$ cat src/rtl/apb_image_loader.sv
// Bus initiator that streams an image into the pixel register file, kicks it via address 0,
// and serves CPU readbacks. Optional readback checksum verify under APB_LOADER_VERIFY_EN.
module apb_image_loader #(
  parameter int unsigned Amba_Word       = 24,
  parameter int unsigned Amba_Addr_Depth = 13,
  parameter int unsigned Img_Words       = 1024,
  parameter int unsigned Base_Addr       = 1
) (
  input  logic                       clock,
  input  logic                       reset,
  input  logic                       go,
  input  logic [Amba_Word-1:0]       start_cmd,
  input  logic [Amba_Word-1:0]       in_data,
  input  logic                       in_valid,
  output logic                       in_ready,
  input  logic                       rd_req,
  input  logic [Amba_Addr_Depth:0]   rd_addr,
  output logic [Amba_Word-1:0]       rd_data,
  output logic                       rd_valid,
  output logic [1:0]                 control,
  output logic [Amba_Addr_Depth:0]   address,
  output logic [Amba_Word-1:0]       WriteData,
  input  logic [Amba_Word-1:0]       ReadData,
  input  logic [Amba_Word-1:0]       Start_work_reg,
  output logic                       busy,
  output logic                       done,
`ifdef APB_LOADER_VERIFY_EN
  output logic                       verify_err,
`endif
  output logic                       start_err
);

  localparam int unsigned AW = Amba_Addr_Depth + 1;
  localparam int unsigned CW = $clog2(Img_Words + 1);

  typedef enum logic [2:0] {
    StIdle, StLoad, StKick, StConfirm, StDone, StRdIssue, StRdWait, StVerify
  } state_e;

  state_e               state_q, state_d;
  logic [1:0]           control_q, control_d;
  logic [AW-1:0]        address_q, address_d;
  logic [Amba_Word-1:0] wdata_q, wdata_d;
  logic [Amba_Word-1:0] cmd_q, cmd_d;
  logic [Amba_Word-1:0] rd_data_q, rd_data_d;
  logic                 rd_valid_q, rd_valid_d;
  logic                 start_err_q, start_err_d;
  logic [CW-1:0]        word_cnt_q, word_cnt_d;
  logic [AW-1:0]        addr_cnt_q, addr_cnt_d;
  logic [2:0]           to_cnt_q, to_cnt_d;
  logic                 accept;
  logic                 match;

`ifdef APB_LOADER_VERIFY_EN
  logic [Amba_Word-1:0] xacc_q, xacc_d;
  logic [Amba_Word-1:0] vacc_q, vacc_d;
  logic                 verify_err_q, verify_err_d;
  logic [Amba_Word-1:0] vfold;
  assign vfold      = vacc_q ^ ReadData;
  assign verify_err = verify_err_q;
`endif

  assign in_ready  = (state_q == StLoad) && (word_cnt_q < CW'(Img_Words));
  assign accept    = in_valid && in_ready;
  assign match     = (Start_work_reg == cmd_q);
  assign busy      = (state_q != StIdle);
  assign done      = (state_q == StDone);
  assign control   = control_q;
  assign address   = address_q;
  assign WriteData = wdata_q;
  assign rd_data   = rd_data_q;
  assign rd_valid  = rd_valid_q;
  assign start_err = start_err_q;

  always_comb begin
    state_d     = state_q;
    control_d   = 2'b00;
    address_d   = address_q;
    wdata_d     = wdata_q;
    cmd_d       = cmd_q;
    rd_data_d   = rd_data_q;
    rd_valid_d  = 1'b0;
    start_err_d = start_err_q;
    word_cnt_d  = word_cnt_q;
    addr_cnt_d  = addr_cnt_q;
    to_cnt_d    = to_cnt_q;
`ifdef APB_LOADER_VERIFY_EN
    xacc_d       = xacc_q;
    vacc_d       = vacc_q;
    verify_err_d = verify_err_q;
`endif
    unique case (state_q)
      StIdle: begin
        if (go) begin
          state_d     = StLoad;
          cmd_d       = start_cmd;
          word_cnt_d  = '0;
          addr_cnt_d  = AW'(Base_Addr);
          start_err_d = 1'b0;
`ifdef APB_LOADER_VERIFY_EN
          xacc_d       = '0;
          verify_err_d = 1'b0;
`endif
        end else if (rd_req && !rd_valid_q) begin
          // rd_req is still high while rd_valid pulses; skip it so one request gives one read
          state_d   = StRdIssue;
          control_d = 2'b10;
          address_d = rd_addr;
        end
      end
      StLoad: begin
        if (accept) begin
          control_d  = 2'b01;
          address_d  = addr_cnt_q;
          wdata_d    = in_data;
          addr_cnt_d = addr_cnt_q + AW'(1);
          word_cnt_d = word_cnt_q + CW'(1);
`ifdef APB_LOADER_VERIFY_EN
          xacc_d = xacc_q ^ in_data;
`endif
          if (word_cnt_q == CW'(Img_Words - 1)) state_d = StKick;
        end
      end
      StKick: begin
        control_d = 2'b01;
        address_d = '0;
        wdata_d   = cmd_q;
        to_cnt_d  = '0;
        state_d   = StConfirm;
      end
      StConfirm: begin
        to_cnt_d = to_cnt_q + 3'd1;
        if (match || (to_cnt_q == 3'd7)) begin
          if (!match) start_err_d = 1'b1;
`ifdef APB_LOADER_VERIFY_EN
          state_d    = StVerify;
          control_d  = 2'b10;
          address_d  = AW'(Base_Addr);
          word_cnt_d = '0;
          vacc_d     = '0;
`else
          state_d = StDone;
`endif
        end
      end
`ifdef APB_LOADER_VERIFY_EN
      StVerify: begin
        // word_cnt_q==k: read k is on the bus, data of read k-1 is on ReadData
        if (word_cnt_q != '0) vacc_d = vfold;
        if (word_cnt_q == CW'(Img_Words)) begin
          verify_err_d = (vfold != xacc_q);
          state_d      = StDone;
        end else begin
          word_cnt_d = word_cnt_q + CW'(1);
          if (word_cnt_q < CW'(Img_Words - 1)) begin
            control_d = 2'b10;
            address_d = AW'(Base_Addr) + AW'(word_cnt_q) + AW'(1);
          end
        end
      end
`endif
      StDone:    state_d = StIdle;
      StRdIssue: state_d = StRdWait;
      StRdWait: begin
        rd_data_d  = ReadData;
        rd_valid_d = 1'b1;
        state_d    = StIdle;
      end
      default:   state_d = StIdle;
    endcase
  end

  always_ff @(posedge clock or posedge reset) begin
    if (reset) begin
      state_q     <= StIdle;
      control_q   <= 2'b00;
      address_q   <= '0;
      wdata_q     <= '0;
      cmd_q       <= '0;
      rd_data_q   <= '0;
      rd_valid_q  <= 1'b0;
      start_err_q <= 1'b0;
      word_cnt_q  <= '0;
      addr_cnt_q  <= '0;
      to_cnt_q    <= '0;
`ifdef APB_LOADER_VERIFY_EN
      xacc_q       <= '0;
      vacc_q       <= '0;
      verify_err_q <= 1'b0;
`endif
    end else begin
      state_q     <= state_d;
      control_q   <= control_d;
      address_q   <= address_d;
      wdata_q     <= wdata_d;
      cmd_q       <= cmd_d;
      rd_data_q   <= rd_data_d;
      rd_valid_q  <= rd_valid_d;
      start_err_q <= start_err_d;
      word_cnt_q  <= word_cnt_d;
      addr_cnt_q  <= addr_cnt_d;
      to_cnt_q    <= to_cnt_d;
`ifdef APB_LOADER_VERIFY_EN
      xacc_q       <= xacc_d;
      vacc_q       <= vacc_d;
      verify_err_q <= verify_err_d;
`endif
    end
  end

endmodule

$ cat config.mk
export PLATFORM = asap7
export DESIGN_NAME = apb_image_loader
export DESIGN_NICKNAME = d
export VERILOG_FILES = /design/src/rtl/apb_image_loader.sv
export SDC_FILE = /design/constraint.sdc
export NUM_CORES = 1
export LEC_CHECK = 0
export BUFFER_PORTS_ARGS = -buffer_cell BUFx4_ASAP7_75t_R
export CAP_MARGIN = 30
export CORE_AREA = 1.5 1.5 15.9 16.1
export CORNER = TC
export DETAILED_ROUTE_END_ITERATION = 16
export DIE_AREA = 0 0 17.4 17.6
export PLACE_DENSITY = 0.83
export SYNTH_ARGS = -nofsm -noshare
export SYNTH_HDL_FRONTEND = slang
export SYNTH_SLANG_ARGS = --single-unit
$ cat constraint.sdc
# times in ps, capacitances in fF
create_clock -name clock -period 350 [get_ports clock]
set_clock_uncertainty 20 [all_clocks]
set_input_delay 35 -clock clock [delete_from_list [all_inputs] [get_ports clock]]
set_output_delay 35 -clock clock [all_outputs]
set_load 5 [all_outputs]
==> results.toml, run 1 <==
[pwr]
power_uw = 2630
p_comb_share_pct = 52.6
power.switching_uw = 980
switching_share_pct = 37.3
p_leak_uw = 0.105
p_seq_share_pct = 30.0
cellPowerDensity_mw_per_mm2 = 19100
p_int_uw = 1650
ir_drop_uv = 5940
clkPwrFrac_pct = 17.4

[setup_path]
r2r-end = "cmd_q[13]"
worstPathRequired_ps = 394
reg2regPathDepth = 7
critPathMaxFanout = 68
arrival_ps = 403
r2r_slack_ps = -9
r2r-start = "state_q[0]"
startpoint = "state_q[0]"
start_kind = "flip-flop"
cp-end-kind = "flip-flop"
crit_type = "reg -> reg"

[drt]
antenna_left = 0
routed-via-count = 7867
drtIter0Drc = 193
drc = 0
wl_per_cell_um = 1.92
dr_wl_m4_um = 228
drt_wl_total_um = 2380
wl_m3_um = 1200
drtPass1Iterations = 4
avgViaCountPerCell = 6.35
m2_length_um = 762

[yosys]
ys_ff_latch = 121
synthTopCellsByArea = "DFFASRHQNx1 50%, OA21x2 7.9%, NAND2x1 5.7%"
netlist_area_um2 = 91.4
synth_top_area_cell = "DFFASRHQNx1"
syn_avg_cell_area_um2 = 0.150
seq_area_frac_synth_pct = 50.2
synthCells = 609
synth_cell_types = 34
synth_top_area_share_pct = 50.2
ys_warn_count = 1

[floorplanning]
num_rows = 53
die_h_um = 17.6
die_x_um = 17.4
die-area_um2 = 306
initial_core_util_pct = 44.5
top_level_ports = 184
core_um2 = 206

[sta]
slew_headroom_pct = 53.9
period_needed_ps = 359
finalHoldViolations = 0
setup_violations = 9
fmax_mhz = 2790
rsz0062_at_grt = "false"
fin_tns_setup_ps = -38.1
worstMarginPinSlew_ps = 147
timing.hold.ws_ps = 7.50
fin_crit_sh_pct = 103
finalMaxSlewViolations = 0
finalWorstSetupSlack_ps = -9.02

[placed_design]
portBuffers = 183
dpl-instance-area_um2 = 118
gp_congestion = 0.562
dp_hpwl_um = 1570

[clocking]
clock-sinks = 121
cts_tree = "done"
clk_latency_ps = 82
htreeDepth = 4
clockBufferDepth = 2
clk_pin_slew_ps = 15
numCtsBuffers = 17
clockRootBuffer = "BUFx4"

[hold_path]
hold_class = "in -> reg"
hold_path_depth = 5
hold_end = "control[0]"
hold_start = "in_valid"

[global_route]
grt_overflow_total = 0
use_m4_pct = 2.60
grt_max_degree = 69
m3_usage_pct = 19.7
grt_pass1_wl_um = 3710
grtUsagem2_pct = 19.2
grt_usage_pct = 9.46
grt_pass1_vias = 7440
top_usage_layer = "M3"

[finish]
fin_area_um2 = 138
area_delta_synth_final_pct = 50.9
fillCellCount = 905
fin_nets = 1237
diodes = 0
final_core_util_pct = 67.1
drive_gt1_share_pct = 53.8

[flow_run]
maxCapViolCount = 0

[run_status]
outcome = "finished with violations"
violations = "negative setup slack"
[final cells by class]
| cell class | instances | area [um^2] | share of cell area (%) |
|---|---|---|---|
| Sequential cell | 121 | 45.9 | 33.3 |
| Tie cell | 121 | 5.29 | 3.84 |
| Tap cell | 106 | 3.09 | 2.24 |
| Clock inverter | 4 | 0.335 | 0.243 |
| Inverter | 95 | 4.18 | 3.03 |
| Timing Repair Buffer | 406 | 35.5 | 25.7 |
| Multi-Input combinational cell | 360 | 38.7 | 28.1 |
| Clock buffer | 26 | 4.93 | 3.57 |
[sequential cells by signal, summed over array words and instances (netlist names)]
name / count
start_err: 1
address: 14
state_q: 3
addr_cnt_q: 14
rd_data: 24
cmd_q: 24
control: 2
to_cnt_q: 3
word_cnt_q: 11
rd_valid: 1
WriteData: 24
[cells in the mapped netlist (all sizes together)]
cell and number:
DFFASRHQN 121, NOR3 3, AOI21 29, NOR2 2, AO221 15, AND5 1, OR3 23, OAI22 2
AO21 8, OR5 2, AOI221 1, AO32 1, TIEHI 1, AO31 3, AND2 11, OAI21 9
AND4 9, AOI22 1, OR2 29, OR4 6, OA211 26, INV 95, AND3 19, OA21 71
BUF 32, NAND2 60, XNOR2 3, XOR2 26
[logic make-up after synthesis]
| group | Yosys count | share of synthesized area [%] |
|---|---|---|
| AO/OA/AOI/OAI | 166 | 20.9 |
| XOR/XNOR | 29 | 5.09 |
| buffers and inverters | 127 | 7.36 |
| flip-flops | 121 | 50.2 |
| other | 1 | 0.0479 |
| AND/OR/NAND/NOR | 165 | 16.5 |
[worst max-delay path by stage]
stage                           to  depth (start not counted)
floorplan           addr_cnt_q[12]                          6
global placement          cmd_q[5]                          6
detailed placement       cmd_q[13]                          6
CTS                           busy                          4
global route                  busy                          4
finish                   cmd_q[13]                          7
[metal layers]
metal | share of wire (%) | vias up
M4 | 9.6 | 152
M3 | 51 | 578
M1 | - | 2929
M6 | 0 | 0
M7 | 0 | -
M5 | 7.9 | 2
M2 | 32 | 4206
[layout by cell type (no fill, tap or decap), drive strengths merged, types with 6 or more instances in the layout]
master | netlist | final
BUF | 32 | 432
DFFASRHQN | 121 | 121
TIEHI | 1 | 121
INV | 95 | 99
OA21 | 71 | 71
NAND2 | 60 | 60
AOI21 | 29 | 29
OR2 | 29 | 29
OA211 | 26 | 26
XOR2 | 26 | 26
OR3 | 23 | 23
AND3 | 19 | 19
AO221 | 15 | 15
AND2 | 11 | 11
AND4 | 9 | 9
OAI21 | 9 | 9
AO21 | 8 | 8
OR4 | 6 | 6
[stage by stage]
| step | setup WS [ps] | std cells |
|---|---|---|
| floorplan | 48.2 | 729 |
| finish | -9.02 | 1239 |
| detailed placement | 34.2 | 1003 |
| global placement | 35.6 | 1003 |
| global route | 8.71 | 1239 |
| CTS | 17.8 | 1239 |
[power by group through the flow]
stage	registers (uW)	clock network, uW	logic [uW]
2_1_floorplan	776	0	988
3_3_place_gp	793	0	1280
3_5_place_dp	793	0	1290
4_1_cts	784	460	1380
5_1_grt	797	473	1440
6_report	788	458	1380
[what timing repair did]
item / 4_1_cts / 5_1_grt
hold buffers: 205 / 0
gates resized for setup: 0 / 0
setup endpoints to repair: 1 / 0
hold endpoints to repair: 129 / 0
setup buffers: 1 / 0
[critical path, stage by stage, from the launching register on]
cell and delay, ps:
DFFASRHQNx1 59, BUFx3 32, AND3x1 50, NAND2x1 18, BUFx10 37, NAND2x1 34, OA21x2 27, BUFx2 19
(Power assumes the default switching activity.)
==> run 2, diff against run 1 <==
==> config.mk (replaced) <==
export PLATFORM = asap7
export DESIGN_NAME = apb_image_loader
export DESIGN_NICKNAME = d
export VERILOG_FILES = /design/src/rtl/apb_image_loader.sv
export SDC_FILE = /design/constraint.sdc
export NUM_CORES = 1
export LEC_CHECK = 0
export ABC_AREA = 1
export BUFFER_PORTS_ARGS = -buffer_cell BUFx4_ASAP7_75t_R
export CAP_MARGIN = 30
export CORE_AREA = 1.5 1.5 16.9 17.1
export CORNER = TC
export DETAILED_ROUTE_END_ITERATION = 16
export DIE_AREA = 0 0 18.4 18.6
export PLACE_DENSITY = 0.82
export SYNTH_ARGS = -nofsm -noshare
export SYNTH_HDL_FRONTEND = slang
export SYNTH_SLANG_ARGS = --single-unit
==> results.toml, run 2 <==
[run_status]
outcome = "completed"

[setup_path]
crit_buf_inv = 2
critical_path.max_stage_delay_ps = 75
crit_chain = "INVx2, AND3x2, AND2x4, BUFx4"
start_kind = "flip-flop"
arrival_ps = 282
worstPathRequired_ps = 295
crit_type = "reg -> out"
cp_top_family = "flip-flops"
crit_slowest_cell = "DFFASRHQNx1"
cp-end-kind = "primary output"
critPathMaxFanout = 4

[finish]
drive_gt1_share_pct = 40.5
fillCellCount = 1081
final-seq-area_um2 = 45.9
final_core_util_pct = 64.0
fin_nets = 1415
diodes = 0
area_delta_synth_final_pct = 44.5
final_common_cell = "BUFx2"
final_cell_mix = "212 x BUFx2, 185 x BUFx4, 131 x AO21x1"
multiInputGateArea_um2 = 49.8

[yosys]
syn_avg_cell_area_um2 = 0.133
synthCells = 786
ys_ff_latch = 121
synth_common_cells = "131 x AO21x1, 124 x INVx1, 121 x DFFASRHQNx1, 98 x NOR2x1, 85 x AND3x1"
yosysMostFrequentCell = "AO21x1"
ys_warn_count = 1
synth_top_area_cell = "DFFASRHQNx1"
synthTopCellsByArea = "DFFASRHQNx1 44%, AO21x1 11%, NOR2x1 8.2%"
synth_top_flop_cell = "DFFASRHQNx1"
netlist_area_um2 = 105
synth_top_area_share_pct = 43.8
synth_cell_types = 33
async_reset_ff_share_pct = 100
seq_area_frac_synth_pct = 43.8

[clocking]
numCtsBuffers = 17
htreeDepth = 4
clock-sinks = 121
clockRootBuffer = "BUFx4"
cts_tree = "done"
clk_latency_ps = 85
clockBufferDepth = 2
clk_pin_slew_ps = 15

[floorplanning]
die_h_um = 18.6
initial_core_util_pct = 44.3
die-area_um2 = 342
top_level_ports = 184
core_um2 = 236
num_rows = 57
die_x_um = 18.4

[drt]
drt_wl_total_um = 2950
drtPass1Iterations = 4
antenna_left = 0
avgViaCountPerCell = 6.40
routed-via-count = 9139
drc = 0
drtIter0Drc = 167
wl_per_cell_um = 2.07

[sta]
finalHoldViolations = 0
slew_headroom_pct = 62.2
fin_crit_sh_pct = 96.3
timing.hold.ws_ps = 4.83
worstMarginPinSlew_ps = 121
setup_violations = 0
fin_tns_setup_ps = 0
fmax_mhz = 2970
period_needed_ps = 337
finalMaxSlewViolations = 0
rsz0062_at_grt = "false"

[flow_run]
maxCapViolCount = 0

[global_route]
grt_pass1_wl_um = 4520
grt_pass1_vias = 8799
grt_overflow_total = 0
grt_max_degree = 62
grt_usage_pct = 10.3

[placed_design]
dp_hpwl_um = 1900
portBuffers = 183
gp_congestion = 0.565

[pwr]
p_leak_uw = 0.125
ir_drop_uv = 2910
cellPowerDensity_mw_per_mm2 = 7400

[hold_path]
hold_class = "in -> reg"
## run 2: routing by layer
| metal | GRT usage (%) | routed length [um] | share of wire [%] |
|---|---|---|---|
| M4 | 4.13 | 401 | 14 |
| M3 | 20.9 | 1440 | 49 |
| M6 | 0 | 0 | 0 |
| M2 | 21.7 | 973 | 33 |
| M7 | 0 | 0 | 0 |
| M5 | 3.60 | 135 | 4.6 |
## run 2: cell families (layout without fill, tap and decap cells)
logic type / after synthesis / in the layout / share of synthesized area [%]
flops: 121 / 121 / 43.8
simple gates: 262 / 262 / 22.7
other cells: 1 / 121 / 0.0418
xor+xnor: 47 / 47 / 7.21
compound gates: 189 / 189 / 17.7
buf+inv: 166 / 573 / 8.50
## run 2: through the flow
step           worst slack, ps  area [um^2]  total power (uW)  instances
4_1_cts                   2.96          151              1120       1424
6_report                  13.0          151              1120       1427
3_5_place_dp              14.1          130               656       1178
2_1_floorplan             47.7          110               569        906
3_3_place_gp              19.2          130               652       1178
5_1_grt                   1.19          151              1150       1427
## run 2: what timing repair did
item	CTS	global route
endpoints found under the setup margin	2	1
setup buffers	2	2
pin swaps	0	1
endpoints found under the hold margin	118	0
hold buffers	212	0
cloned	0	1
resized for setup	5	2
## run 2: area by class of cell
type / instances / share of cell area, %
clock buffer: 19 / 2.48
clock inverter: 13 / 0.762
inverter: 127 / 3.76
multi-input combinational: 498 / 33.0
sequential: 121 / 30.3
tap: 114 / 2.20
tie: 121 / 3.50
timing repair buffer: 414 / 24.0
## run 2: power breakdown
group	internal (uW)	switching, uW	total [uW]
clock network	239	191	430
logic	168	155	323
registers	329	36.8	366
total	736	383	1120
## run 2: tightest hold or removal path: cells and delay by family
family	cells	cell delay, ps
AND/OR/NAND/NOR	1	14
AO/OA/AOI/OAI	1	17
buffers and inverters	3	56
## run 2: path summary, 6_finish.rpt
check                             start            end  cells after the start  slack (ps)
max                          state_q[0]       in_ready                      4          13
min                        start_cmd[9]       cmd_q[9]                      5           5
max reg2reg                  state_q[0]  addr_cnt_q[7]                      8          17
min reg2reg                 to_cnt_q[2]    to_cnt_q[2]                      1          38
max in group asynchronous         reset     control[0]                      5         252
min in group asynchronous         reset  WriteData[19]                      5           7
==> run 3, diff against run 2 <==
--- a/config.mk
+++ b/config.mk
@@ -13,6 +13,7 @@
 export DETAILED_ROUTE_END_ITERATION = 16
 export DIE_AREA = 0 0 18.4 18.6
 export PLACE_DENSITY = 0.82
+export REMOVE_ABC_BUFFERS = 1
 export SYNTH_ARGS = -nofsm -noshare
 export SYNTH_HDL_FRONTEND = slang
 export SYNTH_SLANG_ARGS = --single-unit
==> results.toml, run 3 (synthesis gave the netlist of run 2 again) <==
[sta]
worstMarginPinSlew_ps = 128
fmax_mhz = 2960
finalHoldViolations = 0
rsz0062_at_grt = "false"
setup_violations = 0
fin_crit_sh_pct = 96.6
period_needed_ps = 338
finalMaxSlewViolations = 0
slew_headroom_pct = 59.9

[floorplanning]
die_h_um = 18.6
die-area_um2 = 342
initial_core_util_pct = 44.3
core_um2 = 236
die_x_um = 18.4
num_rows = 57
top_level_ports = 184

[setup_path]
cp_top_family = "flip-flops"
cp-end-kind = "primary output"
start_kind = "flip-flop"
critical_path.max_stage_delay_ps = 80
critPathMaxFanout = 5
arrival_ps = 283
r2r_slack_ps = 17
worstPathRequired_ps = 295
crit_slowest_cell = "DFFASRHQNx1"
crit_buf_inv = 2
reg2regPathDepth = 7
path_depth = 4
crit_type = "reg -> out"
crit_chain = "INVx2, AND3x4, AND2x4, BUFx4"
r2r-end = "rd_data[21]"
r2r-start = "state_q[0]"

[flow_run]
maxCapViolCount = 0

[drt]
highest_layer = "M5"
drt_wl_total_um = 2760
drc = 0
drtPass1Iterations = 3
wl_m3_um = 1390
m2_length_um = 930
antenna_left = 0
dr_wl_m4_um = 289
drtIter0Drc = 216
avgViaCountPerCell = 6.31
wl_per_cell_um = 1.93
routed-via-count = 9013

[finish]
final_common_cell = "BUFx2"
final_cell_mix = "206 x BUFx2, 184 x BUFx4, 131 x AO21x1"
diodes = 0
stdcell_count = 1428
fin_nets = 1416
drive_gt1_share_pct = 40.7
final_core_util_pct = 64.3
area_delta_synth_final_pct = 45.1

[clocking]
cts_tree = "done"
clk_pin_slew_ps = 15
clk_latency_ps = 84
clockRootBuffer = "BUFx4"
clock-sinks = 121
htreeDepth = 4
numCtsBuffers = 17
clockBufferDepth = 2

[hold_path]
hold_end = "cmd_q[9]"
hold_class = "in -> reg"
hold_path_depth = 5
hold_start = "start_cmd[9]"

[global_route]
grt_max_degree = 52
grt_pass1_vias = 8626
grt_overflow_total = 0
grt_usage_pct = 9.71
grt_pass1_wl_um = 4310

[run_status]
outcome = "completed"

[pwr]
p_seq_share_pct = 32.4
clkPwrFrac_pct = 39.1
p_leak_uw = 0.125
cellPowerDensity_mw_per_mm2 = 7430
p_int_uw = 746
p_comb_share_pct = 28.6
switching_share_pct = 33.8
ir_drop_uv = 3580
power.switching_uw = 381

[placed_design]
place_inst = 1180
dp_hpwl_um = 1880
gp_congestion = 0.549
portBuffers = 183
-- run 3: changes by cell type in the layout (fill, tap and decap cells not counted), sizes merged --
| cell | previous run | this run |
|---|---|---|
| INV | 140 | 138 |
| CKINVDC | 0 | 1 |
| BUF | 433 | 435 |
-- run 3: final cells by class --
type | instances | area (um^2)
Clock inverter | 12 | 1.30
Sequential cell | 121 | 45.9
Clock buffer | 20 | 3.92
Tap cell | 114 | 3.32
Inverter | 127 | 5.70
Multi-Input combinational cell | 498 | 50.0
Tie cell | 121 | 5.29
Fill cell | 1177 | 84.3
Timing Repair Buffer | 415 | 36.4
-- run 3: stage by stage --
step / setup WS, ps / instance area, um^2 / setup TNS, ps / hold slack [ps] / total power [uW]
6_report: 11.9 / 152 / 0 / 5.76 / 1130
5_1_grt: 1.38 / 152 / 0 / 0.271 / 1160
4_1_cts: 0.335 / 151 / 0 / 2.75 / 1130
3_5_place_dp: 2.61 / 130 / 0 / 39.0 / 655
3_3_place_gp: 12.2 / 130 / 0 / 37.6 / 652
2_1_floorplan: -171 / 107 / -13946 / 18.4 / 564
-- run 3: worst max-delay path by stage --
stage                           from              to
after floorplan           state_q[0]      address[0]
after global placement    state_q[1]  addr_cnt_q[10]
after detailed placement  state_q[0]   addr_cnt_q[7]
after CTS                 state_q[0]        in_ready
after global routing      state_q[0]            done
final                     state_q[0]        in_ready
-- run 3: metal layers --
| layer | GRT usage, % | vias up |
|---|---|---|
| M2 | 20.5 | 4814 |
| M4 | 2.79 | 127 |
| M6 | 0 | 0 |
| M5 | 3.52 | 0 |
| M1 | - | 3437 |
| M3 | 20.6 | 635 |
| M7 | 0 | - |
-- run 3: what timing repair did --
item	4_1_cts	5_1_grt
gates resized for setup	2	2
endpoints found under the hold margin	131	0
pin swaps	0	1
hold buffers	206	0
cloned	0	0
setup endpoints to repair	3	3
setup buffers	0	10
-- run 3: power groups by stage --
stage / clock [uW] / sequential, uW / combinational, uW
after floorplan: 0 / 367 / 197
after global placement: 0 / 371 / 281
after detailed placement: 0 / 370 / 284
after CTS: 445 / 364 / 319
after global routing: 460 / 367 / 337
final: 440 / 365 / 322
-- run 3: worst min-delay path: stages --
cell and delay, ps:
BUFx2 15, BUFx4 24, BUFx2 18, AND3x1 14, AO21x1 17
